This run uses the IHP SG13G2 PDK with a modified .lib file. The gates' delay, capacitance and power values were changed, so the results differ from those of the original IHP SG13G2. The other PDK files (.lef, .gds, wire RC) are unchanged.

<file path="src/rtl/ram8_arbiter_if.sv">
// Request/response and RAM-side bus of the two-port ram8 arbiter.
interface ram8_arbiter_if #(
   parameter int unsigned AW = 3,
   parameter int unsigned DW = 8
);
   logic          req0_valid;
   logic          req0_we;
   logic [AW-1:0] req0_addr;
   logic [DW-1:0] req0_wdata;
   logic          req0_ready;
   logic          rsp0_valid;
   logic [DW-1:0] rsp0_rdata;

   logic          req1_valid;
   logic          req1_we;
   logic [AW-1:0] req1_addr;
   logic [DW-1:0] req1_wdata;
   logic          req1_ready;
   logic          rsp1_valid;
   logic [DW-1:0] rsp1_rdata;

   logic          ram_en;
   logic          ram_we;
   logic [AW-1:0] ram_a;
   logic [DW-1:0] ram_di;
   logic [DW-1:0] ram_do;

   // Requesters plus the RAM macro as seen from outside the arbiter
   modport master (
      output req0_valid, req0_we, req0_addr, req0_wdata,
      input  req0_ready, rsp0_valid, rsp0_rdata,
      output req1_valid, req1_we, req1_addr, req1_wdata,
      input  req1_ready, rsp1_valid, rsp1_rdata,
      input  ram_en, ram_we, ram_a, ram_di,
      output ram_do
   );

   // Arbiter side
   modport slave (
      input  req0_valid, req0_we, req0_addr, req0_wdata,
      output req0_ready, rsp0_valid, rsp0_rdata,
      input  req1_valid, req1_we, req1_addr, req1_wdata,
      output req1_ready, rsp1_valid, rsp1_rdata,
      output ram_en, ram_we, ram_a, ram_di,
      input  ram_do
   );
endinterface

</file>
<file path="src/rtl/ram8_arbiter.sv">
// Two-port round-robin arbiter/sequencer for the shared 8x8 single-port RAM.
// Optional post-reset RAM clear: define RAM8_ARB_INIT_CLEAR_EN.
module ram8_arbiter #(
   parameter int unsigned AW = 3,
   parameter int unsigned DW = 8
) (
   input  logic              clk,
   input  logic              rst_n,
   ram8_arbiter_if.slave     bus,
   output logic              busy_o
);

   logic          run_c;
   logic          gnt0_c;
   logic          gnt1_c;
   logic          last_q;
   logic          rsp0_valid_q;
   logic          rsp1_valid_q;
   logic [DW-1:0] rsp0_rdata_q;
   logic [DW-1:0] rsp1_rdata_q;

`ifdef RAM8_ARB_INIT_CLEAR_EN
   typedef enum logic {ST_CLEAR, ST_RUN} state_e;

   state_e        state_q;
   logic [AW-1:0] clr_cnt_q;

   // Clear sequencer: walk every address once after reset, then run
   always_ff @(posedge clk or negedge rst_n) begin
      if (!rst_n) begin
         state_q   <= ST_CLEAR;
         clr_cnt_q <= '0;
      end else if (state_q == ST_CLEAR) begin
         clr_cnt_q <= clr_cnt_q + AW'(1);
         if (clr_cnt_q == AW'(7)) state_q <= ST_RUN;
      end
   end

   assign run_c  = rst_n & (state_q == ST_RUN);
   assign busy_o = (state_q == ST_CLEAR);
`else
   assign run_c  = rst_n;
   assign busy_o = 1'b0;
`endif

   // Round-robin grant: on a tie the requester that did not win last goes
   always_comb begin
      gnt0_c = 1'b0;
      gnt1_c = 1'b0;
      if (run_c) begin
         gnt0_c = bus.req0_valid & (~bus.req1_valid | last_q);
         gnt1_c = bus.req1_valid & (~bus.req0_valid | ~last_q);
      end
   end

   assign bus.req0_ready = gnt0_c;
   assign bus.req1_ready = gnt1_c;

   // RAM drive: winner's access in run, clear writes in clear, zero when idle
   always_comb begin
      bus.ram_en = 1'b0;
      bus.ram_we = 1'b0;
      bus.ram_a  = '0;
      bus.ram_di = '0;
      if (run_c) begin
         bus.ram_en = bus.req0_valid | bus.req1_valid;
         if (gnt0_c) begin
            bus.ram_we = bus.req0_we;
            bus.ram_a  = bus.req0_addr;
            bus.ram_di = bus.req0_wdata;
         end else if (gnt1_c) begin
            bus.ram_we = bus.req1_we;
            bus.ram_a  = bus.req1_addr;
            bus.ram_di = bus.req1_wdata;
         end
      end
`ifdef RAM8_ARB_INIT_CLEAR_EN
      else if (rst_n && state_q == ST_CLEAR) begin
         bus.ram_en = 1'b1;
         bus.ram_we = 1'b1;
         bus.ram_a  = clr_cnt_q;
      end
`endif
   end

   // Winner history and registered read responses
   always_ff @(posedge clk or negedge rst_n) begin
      if (!rst_n) begin
         last_q       <= 1'b1;
         rsp0_valid_q <= 1'b0;
         rsp1_valid_q <= 1'b0;
         rsp0_rdata_q <= '0;
         rsp1_rdata_q <= '0;
      end else begin
         if (gnt0_c)      last_q <= 1'b0;
         else if (gnt1_c) last_q <= 1'b1;
         rsp0_valid_q <= gnt0_c & ~bus.req0_we;
         rsp1_valid_q <= gnt1_c & ~bus.req1_we;
         if (gnt0_c && !bus.req0_we) rsp0_rdata_q <= bus.ram_do;
         if (gnt1_c && !bus.req1_we) rsp1_rdata_q <= bus.ram_do;
      end
   end

   assign bus.rsp0_valid = rsp0_valid_q;
   assign bus.rsp1_valid = rsp1_valid_q;
   assign bus.rsp0_rdata = rsp0_rdata_q;
   assign bus.rsp1_rdata = rsp1_rdata_q;

endmodule
</file>
<file path="src/flat_wrapper.sv">
// flat-port wrapper written by rule: the top's interface ports become plain ports
module ram8_arbiter_flat 
#(
   parameter int unsigned AW = 3,
   parameter int unsigned DW = 8
)
  (clk, rst_n, busy_o, bus_req0_valid, bus_req0_we, bus_req0_addr, bus_req0_wdata, bus_req0_ready, bus_rsp0_valid, bus_rsp0_rdata, bus_req1_valid, bus_req1_we, bus_req1_addr, bus_req1_wdata, bus_req1_ready, bus_rsp1_valid, bus_rsp1_rdata, bus_ram_en, bus_ram_we, bus_ram_a, bus_ram_di, bus_ram_do);
  ram8_arbiter_if #(.AW(AW), .DW(DW)) bus_i ();
  input  logic clk;
  input  logic rst_n;
  output logic busy_o;
  input wire logic [$bits(bus_i.req0_valid)-1:0] bus_req0_valid;
  input wire logic [$bits(bus_i.req0_we)-1:0] bus_req0_we;
  input wire logic [$bits(bus_i.req0_addr)-1:0] bus_req0_addr;
  input wire logic [$bits(bus_i.req0_wdata)-1:0] bus_req0_wdata;
  output wire logic [$bits(bus_i.req0_ready)-1:0] bus_req0_ready;
  output wire logic [$bits(bus_i.rsp0_valid)-1:0] bus_rsp0_valid;
  output wire logic [$bits(bus_i.rsp0_rdata)-1:0] bus_rsp0_rdata;
  input wire logic [$bits(bus_i.req1_valid)-1:0] bus_req1_valid;
  input wire logic [$bits(bus_i.req1_we)-1:0] bus_req1_we;
  input wire logic [$bits(bus_i.req1_addr)-1:0] bus_req1_addr;
  input wire logic [$bits(bus_i.req1_wdata)-1:0] bus_req1_wdata;
  output wire logic [$bits(bus_i.req1_ready)-1:0] bus_req1_ready;
  output wire logic [$bits(bus_i.rsp1_valid)-1:0] bus_rsp1_valid;
  output wire logic [$bits(bus_i.rsp1_rdata)-1:0] bus_rsp1_rdata;
  output wire logic [$bits(bus_i.ram_en)-1:0] bus_ram_en;
  output wire logic [$bits(bus_i.ram_we)-1:0] bus_ram_we;
  output wire logic [$bits(bus_i.ram_a)-1:0] bus_ram_a;
  output wire logic [$bits(bus_i.ram_di)-1:0] bus_ram_di;
  input wire logic [$bits(bus_i.ram_do)-1:0] bus_ram_do;
  assign bus_i.req0_valid = bus_req0_valid;
  assign bus_i.req0_we = bus_req0_we;
  assign bus_i.req0_addr = bus_req0_addr;
  assign bus_i.req0_wdata = bus_req0_wdata;
  assign bus_req0_ready = bus_i.req0_ready;
  assign bus_rsp0_valid = bus_i.rsp0_valid;
  assign bus_rsp0_rdata = bus_i.rsp0_rdata;
  assign bus_i.req1_valid = bus_req1_valid;
  assign bus_i.req1_we = bus_req1_we;
  assign bus_i.req1_addr = bus_req1_addr;
  assign bus_i.req1_wdata = bus_req1_wdata;
  assign bus_req1_ready = bus_i.req1_ready;
  assign bus_rsp1_valid = bus_i.rsp1_valid;
  assign bus_rsp1_rdata = bus_i.rsp1_rdata;
  assign bus_ram_en = bus_i.ram_en;
  assign bus_ram_we = bus_i.ram_we;
  assign bus_ram_a = bus_i.ram_a;
  assign bus_ram_di = bus_i.ram_di;
  assign bus_i.ram_do = bus_ram_do;
  ram8_arbiter #(.AW(AW), .DW(DW)) u_core (.clk(clk), .rst_n(rst_n), .bus(bus_i), .busy_o(busy_o));
endmodule
</file>
<file path="config.mk">
export PLATFORM = ihp-sg13g2
export DESIGN_NAME = ram8_arbiter_flat
export DESIGN_NICKNAME = d
export VERILOG_FILES = /design/src/rtl/ram8_arbiter_if.sv /design/src/rtl/ram8_arbiter.sv /design/src/flat_wrapper.sv
export SDC_FILE = /design/constraint.sdc
export NUM_CORES = 1
export LEC_CHECK = 0
export BUFFER_PORTS_ARGS = -buffer_cell sg13g2_buf_4
export CAP_MARGIN = 20
export CORE_AREA = 18 18 81 84
export CTS_BUF_LIST = sg13g2_buf_4
export DETAILED_ROUTE_END_ITERATION = 16
export DIE_AREA = 0 0 99 102
export LIB_FILES = /design/modified/sg13g2_stdcell_typ_1p20V_25C.lib
export PLACE_DENSITY = 0.81
export SLEW_MARGIN = 20
export SYNTH_ARGS = -nofsm -noshare
export SYNTH_HDL_FRONTEND = slang
export SYNTH_SLANG_ARGS = --single-unit
</file>
<file path="constraint.sdc">
create_clock -name clk -period 1.4 [get_ports clk]
set_input_delay 0.07 -clock clk [delete_from_list [all_inputs] [get_ports clk]]
set_output_delay 0.07 -clock clk [all_outputs]
set_load 0.05 [all_outputs]
</file>
<file path="ihp-sg13g2_excerpts/config.mk">
# Excerpt of ihp-sg13g2/config.mk
# A value set with ?= is a default, which the design's own settings replace.
export DONT_USE_CELLS += \
sg13g2_lgcp_1 \
sg13g2_sighold \
sg13g2_slgcp_1 \
sg13g2_dfrbp_2
export IO_PLACER_V ?= Metal2
export IO_PLACER_H ?= Metal3
export CORE_MARGIN ?= 17.5
export PLACE_DENSITY ?= 0.65
export MIN_ROUTING_LAYER    ?= Metal2
export MAX_ROUTING_LAYER    ?= Metal5
</file>
<file path="ihp-sg13g2_excerpts/tech.lef">
# Excerpt of ihp-sg13g2/lef/sg13g2_tech.lef
LAYER Metal1
  TYPE ROUTING ;
  DIRECTION HORIZONTAL ;
  PITCH 0.42 ;
  WIDTH 0.16 ;
END Metal1
LAYER Metal2
  TYPE ROUTING ;
  DIRECTION VERTICAL ;
  PITCH 0.48 ;
  WIDTH 0.20 ;
END Metal2
LAYER Metal3
  TYPE ROUTING ;
  DIRECTION HORIZONTAL ;
  PITCH 0.42 ;
  WIDTH 0.20 ;
END Metal3
LAYER Metal4
  TYPE ROUTING ;
  DIRECTION VERTICAL ;
  PITCH 0.48 ;
  WIDTH 0.20 ;
END Metal4
LAYER Metal5
  TYPE ROUTING ;
  DIRECTION HORIZONTAL ;
  PITCH 0.42 ;
  WIDTH 0.20 ;
END Metal5
# Excerpt of ihp-sg13g2/lef/sg13g2_stdcell.lef
SITE CoreSite
  CLASS CORE ;
  SIZE 0.48 BY 3.78 ;
END CoreSite
</file>
<file path="ihp-sg13g2_excerpts/setRC.tcl">
# Excerpt of ihp-sg13g2/setRC.tcl
# Resistance in kohm and capacitance in pF, per um of wire. Final timing uses extracted values instead.
set_layer_rc -layer Metal2 -resistance 2.53519E-03 -capacitance 1.69121E-04
set_layer_rc -layer Metal3 -resistance 1.54329E-03 -capacitance 1.82832E-04
set_layer_rc -layer Metal4 -resistance 6.31424E-04 -capacitance 1.66454E-04
set_layer_rc -layer Metal5 -resistance 6.84051E-04 -capacitance 8.57431E-05
set_wire_rc -signal -resistance 2.07259E-03 -capacitance 1.73072E-04
set_wire_rc -clock -resistance 2.48603E-03 -capacitance 1.44812E-04
</file>
<file path="ihp-sg13g2_excerpts/modified/cells.lib">
/* modified .lib: these are not the original PDK's values */
/* Excerpt of the modified library that the flow read. It holds, for a selection of cell families,
   the type with the most total area after synthesis of the first run. It also covers part of the
   worst setup path after synthesis of the first run. Delay tables are given for some arcs of that
   path, cut to the rows and columns near its slews and loads. The other tables are samples, cut to
   their first index points. Everything else is left out. */
/* /design/modified/sg13g2_stdcell_typ_1p20V_25C.lib (modified) */
library (sg13g2_stdcell_typ_1p20V_25C) {
  delay_model : table_lookup;
  capacitive_load_unit (1,pf);
  leakage_power_unit : "1pW";
  time_unit : "1ns";
  voltage_unit : "1V";
  nom_voltage : 1.2;
  power_lut_template (POWER_7x7ds1) {
    variable_1 : input_transition_time;
    variable_2 : total_output_net_capacitance;
  }
  lu_table_template (TIMING_DELAY_7x7ds1) {
    variable_1 : input_net_transition;
    variable_2 : total_output_net_capacitance;
  }
  power_lut_template (passive_POWER_7x1ds1) {
    variable_1 : input_transition_time;
  }
  cell (sg13g2_a21o_1) {
    area : 12.7008;
    cell_leakage_power : 158.296;
    pin (X) {
      direction : "output";
      function : "((A1*A2)+B1)";
      timing () {
        related_pin : "A1";
        timing_sense : positive_unate;
        timing_type : combinational;
        cell_rise (TIMING_DELAY_7x7ds1) {
          index_1 ("0.0186, 0.0966, 0.174");
          index_2 ("0.001, 0.0234");
          values ( \
            "0.0629996, 0.118139", \
            "0.0909815, 0.146218", \
            "0.110812, 0.166925" \
          );
        }
      }
    }
    pin (A1) {
      direction : "input";
      capacitance : 0.00285346;
    }
    pin (A2) {
      direction : "input";
      capacitance : 0.00294771;
    }
    pin (B1) {
      direction : "input";
      capacitance : 0.00276321;
    }
  }
  cell (sg13g2_and4_1) {
    area : 14.5152;
    cell_leakage_power : 185.329;
    pin (X) {
      direction : "output";
      function : "(A*B*C*D)";
      timing () {
        related_pin : "A";
        timing_sense : positive_unate;
        timing_type : combinational;
        cell_rise (TIMING_DELAY_7x7ds1) {
          index_1 ("0.0186, 0.0966, 0.174");
          index_2 ("0.001, 0.0234");
          values ( \
            "0.0955777, 0.165186", \
            "0.120842, 0.191027", \
            "0.141477, 0.212432" \
          );
        }
      }
    }
    pin (A) {
      direction : "input";
      capacitance : 0.00270154;
    }
    pin (B) {
      direction : "input";
      capacitance : 0.0028452;
    }
    pin (C) {
      direction : "input";
      capacitance : 0.00283996;
    }
    pin (D) {
      direction : "input";
      capacitance : 0.00284903;
    }
  }
  cell (sg13g2_buf_4) {
    area : 14.5152;
    pin (X) {
      direction : "output";
      function : "A";
      timing () {
        related_pin : "A";
        timing_sense : positive_unate;
        timing_type : combinational;
        cell_fall (TIMING_DELAY_7x7ds1) {
          index_1 ("0.0186, 0.0966, 0.174");
          index_2 ("0.001, 0.0936");
          values ( \
            "0.0643179, 0.130445", \
            "0.10284, 0.170007", \
            "0.128261, 0.197576" \
          );
        }
      }
    }
    pin (A) {
      direction : "input";
      capacitance : 0.00288768;
    }
  }
  cell (sg13g2_buf_8) {
    area : 23.5872;
    cell_leakage_power : 512.591;
    pin (X) {
      direction : "output";
      function : "A";
    }
    pin (A) {
      direction : "input";
      capacitance : 0.00668131;
    }
  }
  cell (sg13g2_dfrbpq_1) {
    area : 48.9888;
    cell_leakage_power : 398.202;
    pin (Q) {
      direction : "output";
      function : "IQ";
      timing () {
        related_pin : "CLK";
        timing_sense : non_unate;
        timing_type : rising_edge;
        cell_rise (TIMING_DELAY_7x7ds1) {
          index_1 ("0.0186, 0.0966, 0.174");
          index_2 ("0.001, 0.0234");
          values ( \
            "0.115671, 0.163951", \
            "0.143473, 0.192179", \
            "0.162468, 0.211085" \
          );
        }
      }
    }
    pin (CLK) {
      direction : "input";
      capacitance : 0.00227114;
      internal_power () {
        rise_power (passive_POWER_7x1ds1) {
          index_1 ("0.0186, 0.0966, 0.174");
          values ( \
            "0.00938978, 0.00906142, 0.00908386" \
          );
        }
      }
    }
    pin (D) {
      direction : "input";
      capacitance : 0.00116409;
    }
    pin (RESET_B) {
      direction : "input";
      capacitance : 0.00417106;
    }
    ff (IQ,IQN) {
      clear : "RESET_B'";
      clocked_on : "CLK";
      next_state : "D";
    }
  }
  cell (sg13g2_inv_1) {
    area : 5.4432;
    cell_leakage_power : 60.4831;
    pin (Y) {
      direction : "output";
      function : "!(A)";
      timing () {
        related_pin : "A";
        timing_sense : negative_unate;
        timing_type : combinational;
        cell_rise (TIMING_DELAY_7x7ds1) {
          index_1 ("0.0186, 0.0966");
          index_2 ("0.001, 0.0234, 0.039");
          values ( \
            "0.0172743, 0.0713134, 0.107635", \
            "0.0334601, 0.106998, 0.144767" \
          );
        }
      }
    }
    pin (A) {
      direction : "input";
      capacitance : 0.0030395;
    }
  }
  cell (sg13g2_mux2_1) {
    area : 18.144;
    cell_leakage_power : 204.461;
    pin (X) {
      direction : "output";
      function : "(!S*A0)+(S*A1)";
      timing () {
        related_pin : "A0";
        timing_sense : positive_unate;
        timing_type : combinational;
        cell_rise (TIMING_DELAY_7x7ds1) {
          index_1 ("0.0186, 0.0966, 0.174");
          index_2 ("0.001, 0.0234");
          values ( \
            "0.0972031, 0.184091", \
            "0.140898, 0.228195", \
            "0.170631, 0.259027" \
          );
        }
      }
      internal_power () {
        related_pin : "S";
        rise_power (POWER_7x7ds1) {
          index_1 ("0.0186, 0.0966");
          index_2 ("0.001, 0.0234, 0.039");
          values ( \
            "0.00744295, 0.00775504, 0.00777759", \
            "0.00736805, 0.00766432, 0.00771221" \
          );
        }
      }
    }
    pin (A0) {
      direction : "input";
      capacitance : 0.00214102;
    }
    pin (A1) {
      direction : "input";
      capacitance : 0.00222115;
    }
    pin (S) {
      direction : "input";
      capacitance : 0.00388874;
    }
  }
  cell (sg13g2_nand2b_1) {
    area : 9.072;
    pin (Y) {
      direction : "output";
      function : "!(!A_N*B)";
      timing () {
        related_pin : "A_N";
        timing_sense : positive_unate;
        timing_type : combinational;
        cell_rise (TIMING_DELAY_7x7ds1) {
          index_1 ("0.0186, 0.0966");
          index_2 ("0.001, 0.0234, 0.039");
          values ( \
            "0.0427137, 0.0964017, 0.132089", \
            "0.0700617, 0.124218, 0.160058" \
          );
        }
      }
    }
    pin (A_N) {
      direction : "input";
      capacitance : 0.00188343;
    }
    pin (B) {
      direction : "input";
      capacitance : 0.00254131;
    }
  }
  cell (sg13g2_nand3_1) {
    area : 9.072;
    cell_leakage_power : 75.8508;
    pin (Y) {
      direction : "output";
      function : "!(A*B*C)";
      timing () {
        related_pin : "C";
        timing_sense : negative_unate;
        timing_type : combinational;
        cell_fall (TIMING_DELAY_7x7ds1) {
          index_1 ("0.0186, 0.0966, 0.174");
          index_2 ("0.001, 0.0234");
          values ( \
            "0.0468639, 0.157861", \
            "0.0679722, 0.183486", \
            "0.081909, 0.20515" \
          );
        }
      }
      internal_power () {
        related_pin : "C";
        rise_power (POWER_7x7ds1) {
          index_1 ("0.0186, 0.0966");
          index_2 ("0.001, 0.0234, 0.039");
          values ( \
            "0.00195583, 0.00196574, 0.0019328", \
            "0.00177927, 0.00187701, 0.00187219" \
          );
        }
      }
    }
    pin (A) {
      direction : "input";
      capacitance : 0.00241901;
    }
    pin (B) {
      direction : "input";
      capacitance : 0.00252797;
    }
    pin (C) {
      direction : "input";
      capacitance : 0.0025025;
    }
  }
  cell (sg13g2_o21ai_1) {
    area : 9.072;
    cell_leakage_power : 107.644;
    pin (Y) {
      direction : "output";
      function : "!((A1+A2)*B1)";
      timing () {
        related_pin : "A2";
        timing_sense : negative_unate;
        timing_type : combinational;
        cell_rise (TIMING_DELAY_7x7ds1) {
          index_1 ("0.0186, 0.0966");
          index_2 ("0.0234, 0.039, 0.0648");
          values ( \
            "0.272619, 0.407907, 0.631396", \
            "0.31751, 0.453242, 0.67688" \
          );
        }
      }
    }
    pin (A1) {
      direction : "input";
      capacitance : 0.00296696;
    }
    pin (A2) {
      direction : "input";
      capacitance : 0.00293973;
    }
    pin (B1) {
      direction : "input";
      capacitance : 0.00282447;
    }
  }
  cell (sg13g2_tielo) {
    area : 7.2576;
    cell_leakage_power : 49.7493;
    pin (L_LO) {
      direction : "output";
      function : "0";
    }
  }
}
</file>
The following results are with the modified .lib, not the original.
# Use of the excerpt's cells after synthesis of the first run
# lib_cell count area_um2
set synth_cell_usage {}
lappend synth_cell_usage {dfrbpq_1 19 930.8}
lappend synth_cell_usage {mux2_1 16 290.3}
lappend synth_cell_usage {nand3_1 13 117.9}
lappend synth_cell_usage {o21ai_1 13 117.9}
lappend synth_cell_usage {inv_1 15 81.6}
lappend synth_cell_usage {buf_8 2 47.2}
lappend synth_cell_usage {and4_1 1 14.5}
lappend synth_cell_usage {buf_4 1 14.5}
lappend synth_cell_usage {a21o_1 1 12.7}
lappend synth_cell_usage {nand2b_1 1 9.1}
lappend synth_cell_usage {tielo 1 7.3}
lappend synth_cell_usage {{types not in the excerpt (6)} 7 67.1}
lappend synth_cell_usage {{all cells} 90 1711.0}

# Slew, load and delay along the worst setup path after synthesis of the first run
# OpenSTA, ideal clock, no wires.
dict set report synth_launch {
  path_kind {flip-flop to output port}
  launch_clock_arrival_ns 0.0000
}
# lib_cell arc edges in_slew_ns output_load_pF cell_delay_ns out_arrival_ns
set synth_path_arcs {}
lappend synth_path_arcs {dfrbpq_1 {CLK to Q} {rise to rise} 0.0000 0.0095 0.1274 0.1274}
lappend synth_path_arcs {nand2b_1 {A_N to Y} {rise to rise} 0.0369 0.0055 0.0600 0.1874}
lappend synth_path_arcs {nand3_1 {C to Y} {rise to fall} 0.0291 0.0111 0.1000 0.2873}
lappend synth_path_arcs {buf_4 {A to X} {fall to fall} 0.0935 0.0280 0.1209 0.4082}
lappend synth_path_arcs {o21ai_1 {A2 to Y} {fall to rise} 0.0393 0.0500 0.5152 0.9234}
dict set report synth_path_end {
  t_arrival_ns 0.9234
  required_time_ns 1.3300
  slack_ns 0.4066
}

The following results are with the modified .lib, not the original.
==> results.md, run 1 <==
### Final layout
* **synthesis-to-layout area growth** 61.2%
* **Antenna Cells** 0
* **share of cells above drive strength 1** 0.458
* **area used by multi-input combinational logic** 606 sq um
* **number of nets in the layout** 203
* **number of inserted filler cells in the final layout** 183
* **FF+latch area** 931 sq um
* **leading cell type in the layout, fill and taps excluded** sg13g2_buf_4
* **commonest cells after routing, fill and taps aside** sg13g2_buf_4, sg13g2_dfrbpq_1, sg13g2_mux2_1

### Place
* **number of input and output port buffers inserted** 68
* **weighted congestion reported at the end of routability-driven placement** 0.588
* **post-DP HPWL** 3810 um
* **post-placement setup slack** 0.417 ns

### Floorplanning
* **x dimension of the die** 99 um
* **DIE AREA** 10100 sq um
* **Std-Cell Core Area** 4010 sq um
* **initial core utilization** 0.427
* **Row Count** 17
* **vertical die dimension** 102 um
* **Tap Cells** 0
* **Ports** 70

### Power and ir drop
* **switching fraction of total power** 0.293
* **overall power of the completed layout** 1.58 mW
* **net switching power figure** 0.462 mW
* **sequential share of power** 0.492
* **relative contribution of combinational cells to total power** 0.347
* **leakage** 87.3 nW
* **power per unit of standard cell area** 571 nW/um^2
* **VDD IR-drop max** 9.02 mV
* **Internal Pwr Total** 1.11 mW
* **power share of the clock group** 0.161

### Clock network
* **H-tree lvl count** 2
* **number of buffers inserted during clock tree synthesis** 5
* **root buffer cell** sg13g2_buf_4
* **Max Root-Sink Buffers** 2
* **hold bufs inserted after CTS** 0
* **CTS tree** done
* **Worst-Skew Late Latency** 0.19 ns
* **Resized Gates After CTS** 0
* **clock transition time at the flip-flop clock pins of the worst setup and hold paths** 0.04 ns
* **clk sink count** 19
* **number of setup buffers added after CTS** 0

### Drt
* **mean routed wirelength per cell** 26.4 um
* **Metal4 routed wirelength** 16 um
* **DRC errors left** 0
* **Via-to-Cell Ratio** 5.02
* **routed wire length** 4380 um
* **Metal2 WL** 2000 um
* **DR vias** 833
* **wire length on Metal3** 2360 um
* **first-pass detailed-route iteration total** 4
* **Post-DRT Antenna Nets** 0
* **initial drt markers** 52

### Timing
* **f_max** 0.845 GHz
* **pins over their fanout limit** 0
* **min Tclk post-route** 1.18 ns
* **Max Clock Skew** 0.00151 ns
* **setup repair after global routing missed its margin** false
* **setup slack of the critical path after layout** 0.217 ns
* **Final Max Tran Viols** 0
* **final count of negative-setup-slack endpoints** 0
* **fraction of the cycle the final worst path needs** 0.845
* **Setup TNS** 0 ns
* **Least-Margin Pin Slew** 0.186 ns
* **worst-case headroom to the max-slew limit** 0.926
* **Final Hold Vio Count** 0
* **Hold Worst Slack** 0.0471 ns

### Worst setup path
* **sort of element at the end of the critical path** output pin
* **arrival time at the worst endpoint** 1.11 ns
* **WP data required** 1.33 ns
* **CP max FO** 8
* **Worst Setup Path Type** reg2out
* **type of origin of the critical path** flip-flop

### Min path
* **path category of the worst min-delay check** in2async

### Global routing
* **number of antenna violations at the first check in global routing** 0
* **overall track demand over capacity in global routing** 0.0648
* **via count of the first global-routing pass** 964
* **global route total overflow** 0
* **maximum number of pins on one net before global-route repair** 9
* **global-route wire length before repair** 6730 um

### Logic synthesis
* **Gate Count Post-Synth** 90
* **register area share after synthesis** 0.544
* **Synth Net Count** 126
* **Post-Synthesis Mean Instance Area** 19.0 sq um
* **Compound-Gate Fraction of Synth Area** 0.0764
* **Netlist cell types** 17
* **area share of and/or/nand/nor cells after synthesis** 0.108
* **Synth warnings** 1
* **Syn Std Cell Area** 1710 sq um
* **post-synthesis xor/xnor area fraction** 0
* **number of storage elements in the synthesis netlist** 19
* **multiplexer share of the synthesized area** 0.170
* **main combinational cell family by area after synthesis** multiplexers

### Status
* **result of the run** finished clean

### Job
* **max_cap viols** 0

[final cells by class]
| type | count | area share |
|---|---|---|
| repair buffers | 76 | 0.379 |
| flip-flops and latches | 19 | 0.337 |
| multi-input cells | 49 | 0.220 |
| clock buffers | 6 | 0.0316 |
| inverters | 15 | 0.0296 |
| tie cells | 1 | 0.00263 |
[worst max-delay path, stage by stage (launching register included)]
cell and delay [ns]:
sg13g2_dfrbpq_1 0.15, sg13g2_nand2b_1 0.07, sg13g2_nand3_1 0.17, sg13g2_buf_1 0.20, sg13g2_o21ai_1 0.16, sg13g2_buf_4 0.17
[layer usage]
metal,share of wire,GRT usage
Metal5,0,0
Metal4,0.0037,0
Metal3,0.54,0.122
Metal2,0.46,0.137
[cells by family after synthesis]
kind of cell,count (synthesis)
buffers and inverters,21
flip-flops,19
AND/OR/NAND/NOR,19
multiplexers,16
AO/OA/AOI/OAI,14
other,1
[state kept, by name, summed over array words and instances (netlist names)]
register and count:
u_core.bus.rsp1_rdata 8, u_core.bus.rsp1_valid 1, u_core.bus.rsp0_rdata 8, u_core.bus.rsp0_valid 1, u_core.last_q 1
[worst paths after layout]
kind,start,end,slack (ns),cells after the start
setup reg to reg,u_core.last_q,u_core.bus.rsp1_rdata[6],0.49,4
hold reg to reg,u_core.last_q,u_core.last_q,0.24,1
max in group asynchronous,rst_n,u_core.bus.rsp1_valid,0.92,3
min in group clk,bus_req1_valid,u_core.bus.rsp1_valid,0.09,2
setup / recovery,u_core.last_q,bus_ram_di[0],0.22,5
hold / removal,rst_n,u_core.bus.rsp1_rdata[2],0.05,1
[synthesized netlist by cell type (all sizes together)]
cell | number | share of area
a21o | 1 | 0.0074
and2 | 2 | 0.012
and3 | 1 | 0.0074
and4 | 1 | 0.0085
buf | 6 | 0.050
dfrbpq | 19 | 0.54
inv | 15 | 0.048
mux2 | 16 | 0.17
nand2 | 1 | 0.0064
nand2b | 1 | 0.0053
nand3 | 13 | 0.069
o21ai | 13 | 0.069
tielo | 1 | 0.0042
[power groups by stage]
stage / Sequential [mW] / Clock (mW) / Combinational (mW)
detailed placement: 0.782 / 0 / 0.551
global placement: 0.782 / 0 / 0.544
CTS: 0.777 / 0.261 / 0.553
floorplan: 0.953 / 0 / 0.136
global route: 0.787 / 0.287 / 0.575
finish: 0.775 / 0.254 / 0.547
[per-stage QoR]
stage | util | instances | area (sq um)
after floorplan | - | 90 | 1710
after CTS | 0.688 | 166 | 2760
after detailed placement | 0.666 | 160 | 2670
after global routing | 0.688 | 166 | 2760
after global placement | 0.666 | 160 | 2670
final | 0.688 | 166 | 2760
(Power assumes the default switching activity.)
==> inputs of run 2 (changes only) <==
Settings changed: CORE_AREA 18 18 81 84 to default, CORE_UTILIZATION from default to 40, DIE_AREA 0 0 99 102 to default, PLACE_DENSITY 0.81 to 0.78.
Clock period 1.4 ns to 1 ns, I/O delays scaled along.
The following results are with the modified .lib, not the original.
==> run 2 against run 1 <==
  * Setup slack worse by 0.16 ns
  * Register-to-register slack worse by 0.42 ns
  * Clock power up 37%
  * Clock skew about the same
  * Combinational power up 42%
  * Clock-buffer cell count unchanged
  * Non-clock buffer count up 4
  * Final area up 1.8%
  * Die area down 0.18%
  * Sequential power up 41%
==> results.md, run 2 (synthesized netlist as in run 1, its figures left out) <==
### Floorplanning
* **initial core utilization** 0.437, was 0.427
* **Row Count** 16, was 17
* **Ports** 70, unchanged
* **x dimension of the die** 100 um, was 99 um
* **Std-Cell Core Area** 3920 sq um, was 4010 sq um
* **vertical die dimension** 100 um, was 102 um
* **DIE AREA** 10100 sq um, about the same
* **Tap Cells** 0, unchanged

### Global routing
* **via count of the first global-routing pass** 959, was 964
* **global-route wire length before repair** 7160 um, was 6730 um
* **maximum number of pins on one net before global-route repair** 9, unchanged
* **global route total overflow** 0, unchanged
* **overall track demand over capacity in global routing** 0.0685, was 0.0648
* **number of antenna violations at the first check in global routing** 0, unchanged

### Timing
* **final count of negative-setup-slack endpoints** 0, unchanged
* **f_max** 1.06 GHz
* **Hold Worst Slack** 0.0325 ns, was 0.0471 ns
* **fraction of the cycle the final worst path needs** 0.947
* **Final Hold Vio Count** 0, unchanged
* **Least-Margin Pin Slew** 0.197 ns, was 0.186 ns
* **Final Max Tran Viols** 0, unchanged
* **setup slack of the critical path after layout** 0.0533 ns, was 0.217 ns
* **Setup TNS** 0 ns, unchanged
* **pins over their fanout limit** 0, unchanged
* **Max Clock Skew** 0.00122 ns, was 0.00151 ns
* **setup repair after global routing missed its margin** true, was false
* **worst-case headroom to the max-slew limit** 0.921, was 0.926
* **min Tclk post-route** 0.947 ns

### Final layout
* **leading cell type in the layout, fill and taps excluded** sg13g2_buf_4, unchanged
* **commonest cells after routing, fill and taps aside** sg13g2_buf_4, sg13g2_dfrbpq_1, sg13g2_mux2_1, unchanged
* **Core Util, Final** 0.716, was 0.688
* **synthesis-to-layout area growth** 64.1%, was 61.2%
* **number of nets in the layout** 207, was 203
* **share of cells above drive strength 1** 0.465, was 0.458
* **Antenna Cells** 0, unchanged
* **number of inserted filler cells in the final layout** 176, was 183

### Power and ir drop
* **VDD IR-drop max** 1.55 mV, was 9.02 mV
* **leakage** 81.0 nW, was 87.3 nW
* **power per unit of standard cell area** 789 nW/um^2, was 571 nW/um^2

### Clock network
* **H-tree lvl count** 2, unchanged
* **hold bufs inserted after CTS** 0, unchanged
* **Worst-Skew Late Latency** 0.18 ns, was 0.19 ns
* **Max Root-Sink Buffers** 2, unchanged
* **root buffer cell** sg13g2_buf_4, unchanged
* **number of buffers inserted during clock tree synthesis** 5, unchanged
* **CTS tree** done, unchanged
* **clock transition time at the flip-flop clock pins of the worst setup and hold paths** 0.04 ns, about the same
* **clk sink count** 19, unchanged

### Drt
* **first-pass detailed-route iteration total** 4, unchanged
* **Via-to-Cell Ratio** 5.14, was 5.02
* **DR vias** 874, was 833
* **routed wire length** 4660 um, was 4380 um
* **Post-DRT Antenna Nets** 0, unchanged
* **initial drt markers** 60, was 52
* **mean routed wirelength per cell** 27.4 um, was 26.4 um
* **DRC errors left** 0, unchanged

### Place
* **post-placement setup slack** 0.126 ns, was 0.417 ns
* **post-DP HPWL** 3950 um, was 3810 um
* **number of input and output port buffers inserted** 68, unchanged
* **weighted congestion reported at the end of routability-driven placement** 0.612, was 0.588

### Worst setup path
* **type of origin of the critical path** flip-flop, unchanged
* **WP data required** 0.95 ns, was 1.33 ns
* **Worst Setup Path Type** reg2out, unchanged
* **arrival time at the worst endpoint** 0.90 ns, was 1.11 ns
* **CP max FO** 8, unchanged
* **sort of element at the end of the critical path** output pin, unchanged

### Status
* **result of the run** finished clean, unchanged

### Min path
* **path category of the worst min-delay check** in2async, unchanged

### Job
* **max_cap viols** 0, unchanged

-- run 2: cell types whose count changed in the layout (fill, tap and decap cells not counted) --
cell             delta
sg13g2_dfrbpq_1     -1
sg13g2_buf_8        +1
sg13g2_buf_2        +1
sg13g2_dfrbpq_2     +1
sg13g2_buf_1        +2
-- run 2: timing repair --
action | CTS | global route
endpoints found under the setup margin | 8 | 11
pin swaps | 0 | 2
gates resized for setup | 1 | 4
setup buffers | 0 | 3
-- run 2: through the flow --
step,power (mW),std cells,area (sq um)
finish,2.21,170,2810
global route,2.31,170,2810
CTS,2.22,167,2770
detailed placement,1.87,161,2680
global placement,1.86,161,2680
floorplan,1.53,90,1710
-- run 2: critical path, stage by stage, from the launching register on --
cell and delay, ns:
sg13g2_dfrbpq_2 0.15, sg13g2_nand2b_1 0.06, sg13g2_nand3_1 0.10, sg13g2_buf_8 0.12, sg13g2_o21ai_1 0.13, sg13g2_buf_4 0.17
-- run 2: cell type report --
class	instances	area, sq um	area share
Clock buffer	6	87.1	0.0310
Inverter	15	81.6	0.0291
Multi-Input combinational cell	49	606	0.216
Sequential cell	19	933	0.332
Tie cell	1	7.26	0.00259
Timing Repair Buffer	80	1090	0.389
-- run 2: final timing paths --
path	start	cells after the start	slack [ns]	to
min in group clk	bus_ram_do[7]	2	0.08	u_core.bus.rsp0_rdata[7]
worst min register to register	u_core.last_q	1	0.25	u_core.last_q
max in group asynchronous	rst_n	4	0.33	u_core.bus.rsp1_rdata[4]
worst min-delay path	rst_n	1	0.03	u_core.last_q
worst max-delay path	u_core.last_q	5	0.05	bus_ram_a[0]
worst max register to register	u_core.last_q	5	0.07	u_core.bus.rsp1_rdata[3]
-- run 2: per-layer routing --
layer | GRT usage | wire length (um) | up-vias
Metal3 | 0.125 | 2520 | 12
Metal1 | - | - | 474
Metal4 | 0 | 49 | 0
Metal2 | 0.152 | 2090 | 388
Metal5 | 0 | 0 | -
-- run 2: where the power goes --
group | total, mW | internal (mW) | switching (mW)
registers | 1.09 | 1.04 | 0.0490
logic | 0.779 | 0.320 | 0.459
clock network | 0.348 | 0.208 | 0.140
total | 2.21 | 1.57 | 0.648
==> inputs of run 3 (changes only) <==
Settings changed: CORE_MARGIN from default to 20, CORE_UTILIZATION 40 to 44, PLACE_DENSITY 0.78 to 0.81.
Clock period 1 ns to 0.91 ns, I/O delays scaled along.
The following results are with the modified .lib, not the original.
==> run 3 against run 2 <==
  * The run now ends with setup timing unresolved
  * Global-route usage decreased by 0.55 points
  * Die area increased by 3.9%
  * Cell count unchanged
  * Critical path depth unchanged
  * Sequential share of layout area decreased by 0.15 points
  * Utilization increased by 8.7 points
  * Clock skew increased by 0.0010 ns
  * Power increased by 9.8%
  * Sequential power increased by 10%
==> results.md, run 3 (synthesized netlist as in run 1, its figures left out) <==
### Status
* **result of the run** finished, violations left, was finished clean
* **failing checks** setup timing

### Drt
* **initial drt markers** 39, was 60
* **Post-DRT Antenna Nets** 0, unchanged
* **Via-to-Cell Ratio** 5.05, was 5.14
* **DR vias** 859, was 874
* **DRC errors left** 0, unchanged
* **routed wire length** 4610 um, was 4660 um
* **mean routed wirelength per cell** 27.1 um, was 27.4 um
* **first-pass detailed-route iteration total** 3, was 4

### Timing
* **f_max** 1.06 GHz
* **setup repair after global routing missed its margin** true, unchanged
* **final count of negative-setup-slack endpoints** 6, was 0
* **Max Clock Skew** 0.00224 ns, was 0.00122 ns
* **Final Max Tran Viols** 0, unchanged
* **Least-Margin Pin Slew** 0.183 ns, was 0.197 ns
* **min Tclk post-route** 0.947 ns
* **setup slack of the critical path after layout** -0.0365 ns, was 0.0533 ns
* **pins over their fanout limit** 0, unchanged
* **fraction of the cycle the final worst path needs** 1.04
* **worst-case headroom to the max-slew limit** 0.927, was 0.921
* **Final Hold Vio Count** 0, unchanged

### Floorplanning
* **x dimension of the die** 102 um, was 100 um
* **initial core utilization** 0.487, was 0.437
* **Ports** 70, unchanged
* **Row Count** 15, was 16
* **DIE AREA** 10500 sq um, was 10100 sq um
* **vertical die dimension** 102 um, was 100 um
* **Std-Cell Core Area** 3510 sq um, was 3920 sq um
* **Tap Cells** 0, unchanged

### Final layout
* **final cell count without fillers** 170, unchanged
* **share of cells above drive strength 1** 0.488, was 0.465
* **Antenna Cells** 0, unchanged
* **commonest cells after routing, fill and taps aside** sg13g2_buf_4, sg13g2_dfrbpq_1, sg13g2_mux2_1, unchanged
* **leading cell type in the layout, fill and taps excluded** sg13g2_buf_4, unchanged
* **Core Util, Final** 0.803, was 0.716
* **number of nets in the layout** 207, unchanged
* **number of inserted filler cells in the final layout** 135, was 176
* **synthesis-to-layout area growth** 64.8%, was 64.1%

### Power and ir drop
* **overall power of the completed layout** 2.43 mW, was 2.21 mW
* **VDD IR-drop max** 11.4 mV, was 1.55 mV
* **power per unit of standard cell area** 862 nW/um^2, was 789 nW/um^2
* **leakage** 60.3 nW, was 81.0 nW

### Job
* **max_cap viols** 0, unchanged

### Global routing
* **global-route wire length before repair** 7110 um, was 7160 um
* **number of antenna violations at the first check in global routing** 0, unchanged
* **via count of the first global-routing pass** 953, was 959
* **maximum number of pins on one net before global-route repair** 9, unchanged
* **overall track demand over capacity in global routing** 0.0630, was 0.0685
* **global route total overflow** 0, unchanged

### Clock network
* **CTS tree** done, unchanged
* **hold bufs inserted after CTS** 0, unchanged
* **clk sink count** 19, unchanged
* **root buffer cell** sg13g2_buf_4, unchanged
* **H-tree lvl count** 2, unchanged
* **clock transition time at the flip-flop clock pins of the worst setup and hold paths** 0.04 ns, about the same
* **Worst-Skew Late Latency** 0.18 ns, about the same
* **Max Root-Sink Buffers** 2, unchanged
* **number of buffers inserted during clock tree synthesis** 5, unchanged

### Place
* **number of input and output port buffers inserted** 68, unchanged
* **post-DP HPWL** 4040 um, was 3950 um
* **weighted congestion reported at the end of routability-driven placement** 0.630, was 0.612
* **Inst Count DP** 162, was 161

### Worst setup path
* **arrival time at the worst endpoint** 0.90 ns, about the same
* **worst reg-to-reg setup slack** 0.06 ns, was 0.07 ns
* **sort of element at the end of the critical path** output pin, unchanged
* **WP data required** 0.86 ns, was 0.95 ns
* **type of origin of the critical path** flip-flop, unchanged
* **Worst Setup Path Type** reg2out, unchanged
* **CP max FO** 5, was 8

### Min path
* **path category of the worst min-delay check** in2async, unchanged

run 3: cell count changes in the layout (fill, tap and decap cells not counted):
| cell | delta |
|---|---|
| sg13g2_buf_1 | -4 |
| sg13g2_buf_2 | +3 |
| sg13g2_buf_4 | +1 |
run 3: per-layer routing:
metal	GRT usage	vias up	wire length (um)
Metal2	0.138	382	2040
Metal3	0.116	2	2570
Metal4	0	0	5
Metal5	0	-	0
Metal1	-	475	-
run 3: layout make-up:
class / instances / area (sq um) / area share
clock buffers: 6 / 87.1 / 0.0309
repair buffers: 80 / 1100 / 0.392
multi-input cells: 49 / 606 / 0.215
tie cells: 1 / 7.26 / 0.00257
flip-flops and latches: 19 / 933 / 0.331
inverters: 15 / 81.6 / 0.0290
run 3: per-stage QoR:
| step | setup slack [ns] | cell area [sq um] | hold slack, ns | setup TNS [ns] |
|---|---|---|---|---|
| floorplan | -0.0589 | 1710 | 0.117 | -0.530 |
| global placement | 0.0903 | 2690 | 0.213 | 0 |
| detailed placement | 0.0755 | 2690 | 0.215 | 0 |
| CTS | -0.0279 | 2810 | 0.0302 | -0.0730 |
| global route | -0.0879 | 2820 | 0.0241 | -0.680 |
| finish | -0.0365 | 2820 | 0.0338 | -0.130 |
run 3: critical path: stages (launching register included):
cell and delay, ns:
sg13g2_dfrbpq_2 0.15, sg13g2_nand2b_1 0.06, sg13g2_nand3_1 0.09, sg13g2_buf_2 0.13
sg13g2_o21ai_1 0.13, sg13g2_buf_4 0.17
run 3: where the power goes:
part	internal, mW	total (mW)	switching [mW]
registers	1.14	1.20	0.0547
clock network	0.228	0.381	0.153
logic	0.355	0.853	0.499
total	1.72	2.43	0.706
run 3: worst paths after layout:
| path | from | to | cells after the start |
|---|---|---|---|
| min | rst_n | u_core.last_q | 1 |
| max reg2reg | u_core.last_q | u_core.bus.rsp1_rdata[7] | 5 |
| max in group asynchronous | rst_n | u_core.bus.rsp0_rdata[5] | 4 |
| max | u_core.last_q | bus_ram_we | 5 |
| min reg2reg | u_core.bus.rsp1_rdata[5] | u_core.bus.rsp1_rdata[5] | 1 |
| min in group clk | bus_ram_do[5] | u_core.bus.rsp1_rdata[5] | 2 |
run 3: timing repair:
item / in CTS / in global routing
setup buffers: 1 / 1
gates cloned: 0 / 0
gates resized for setup: 5 / 2
pin swaps: 3 / 2
endpoints found under the setup margin: 12 / 19
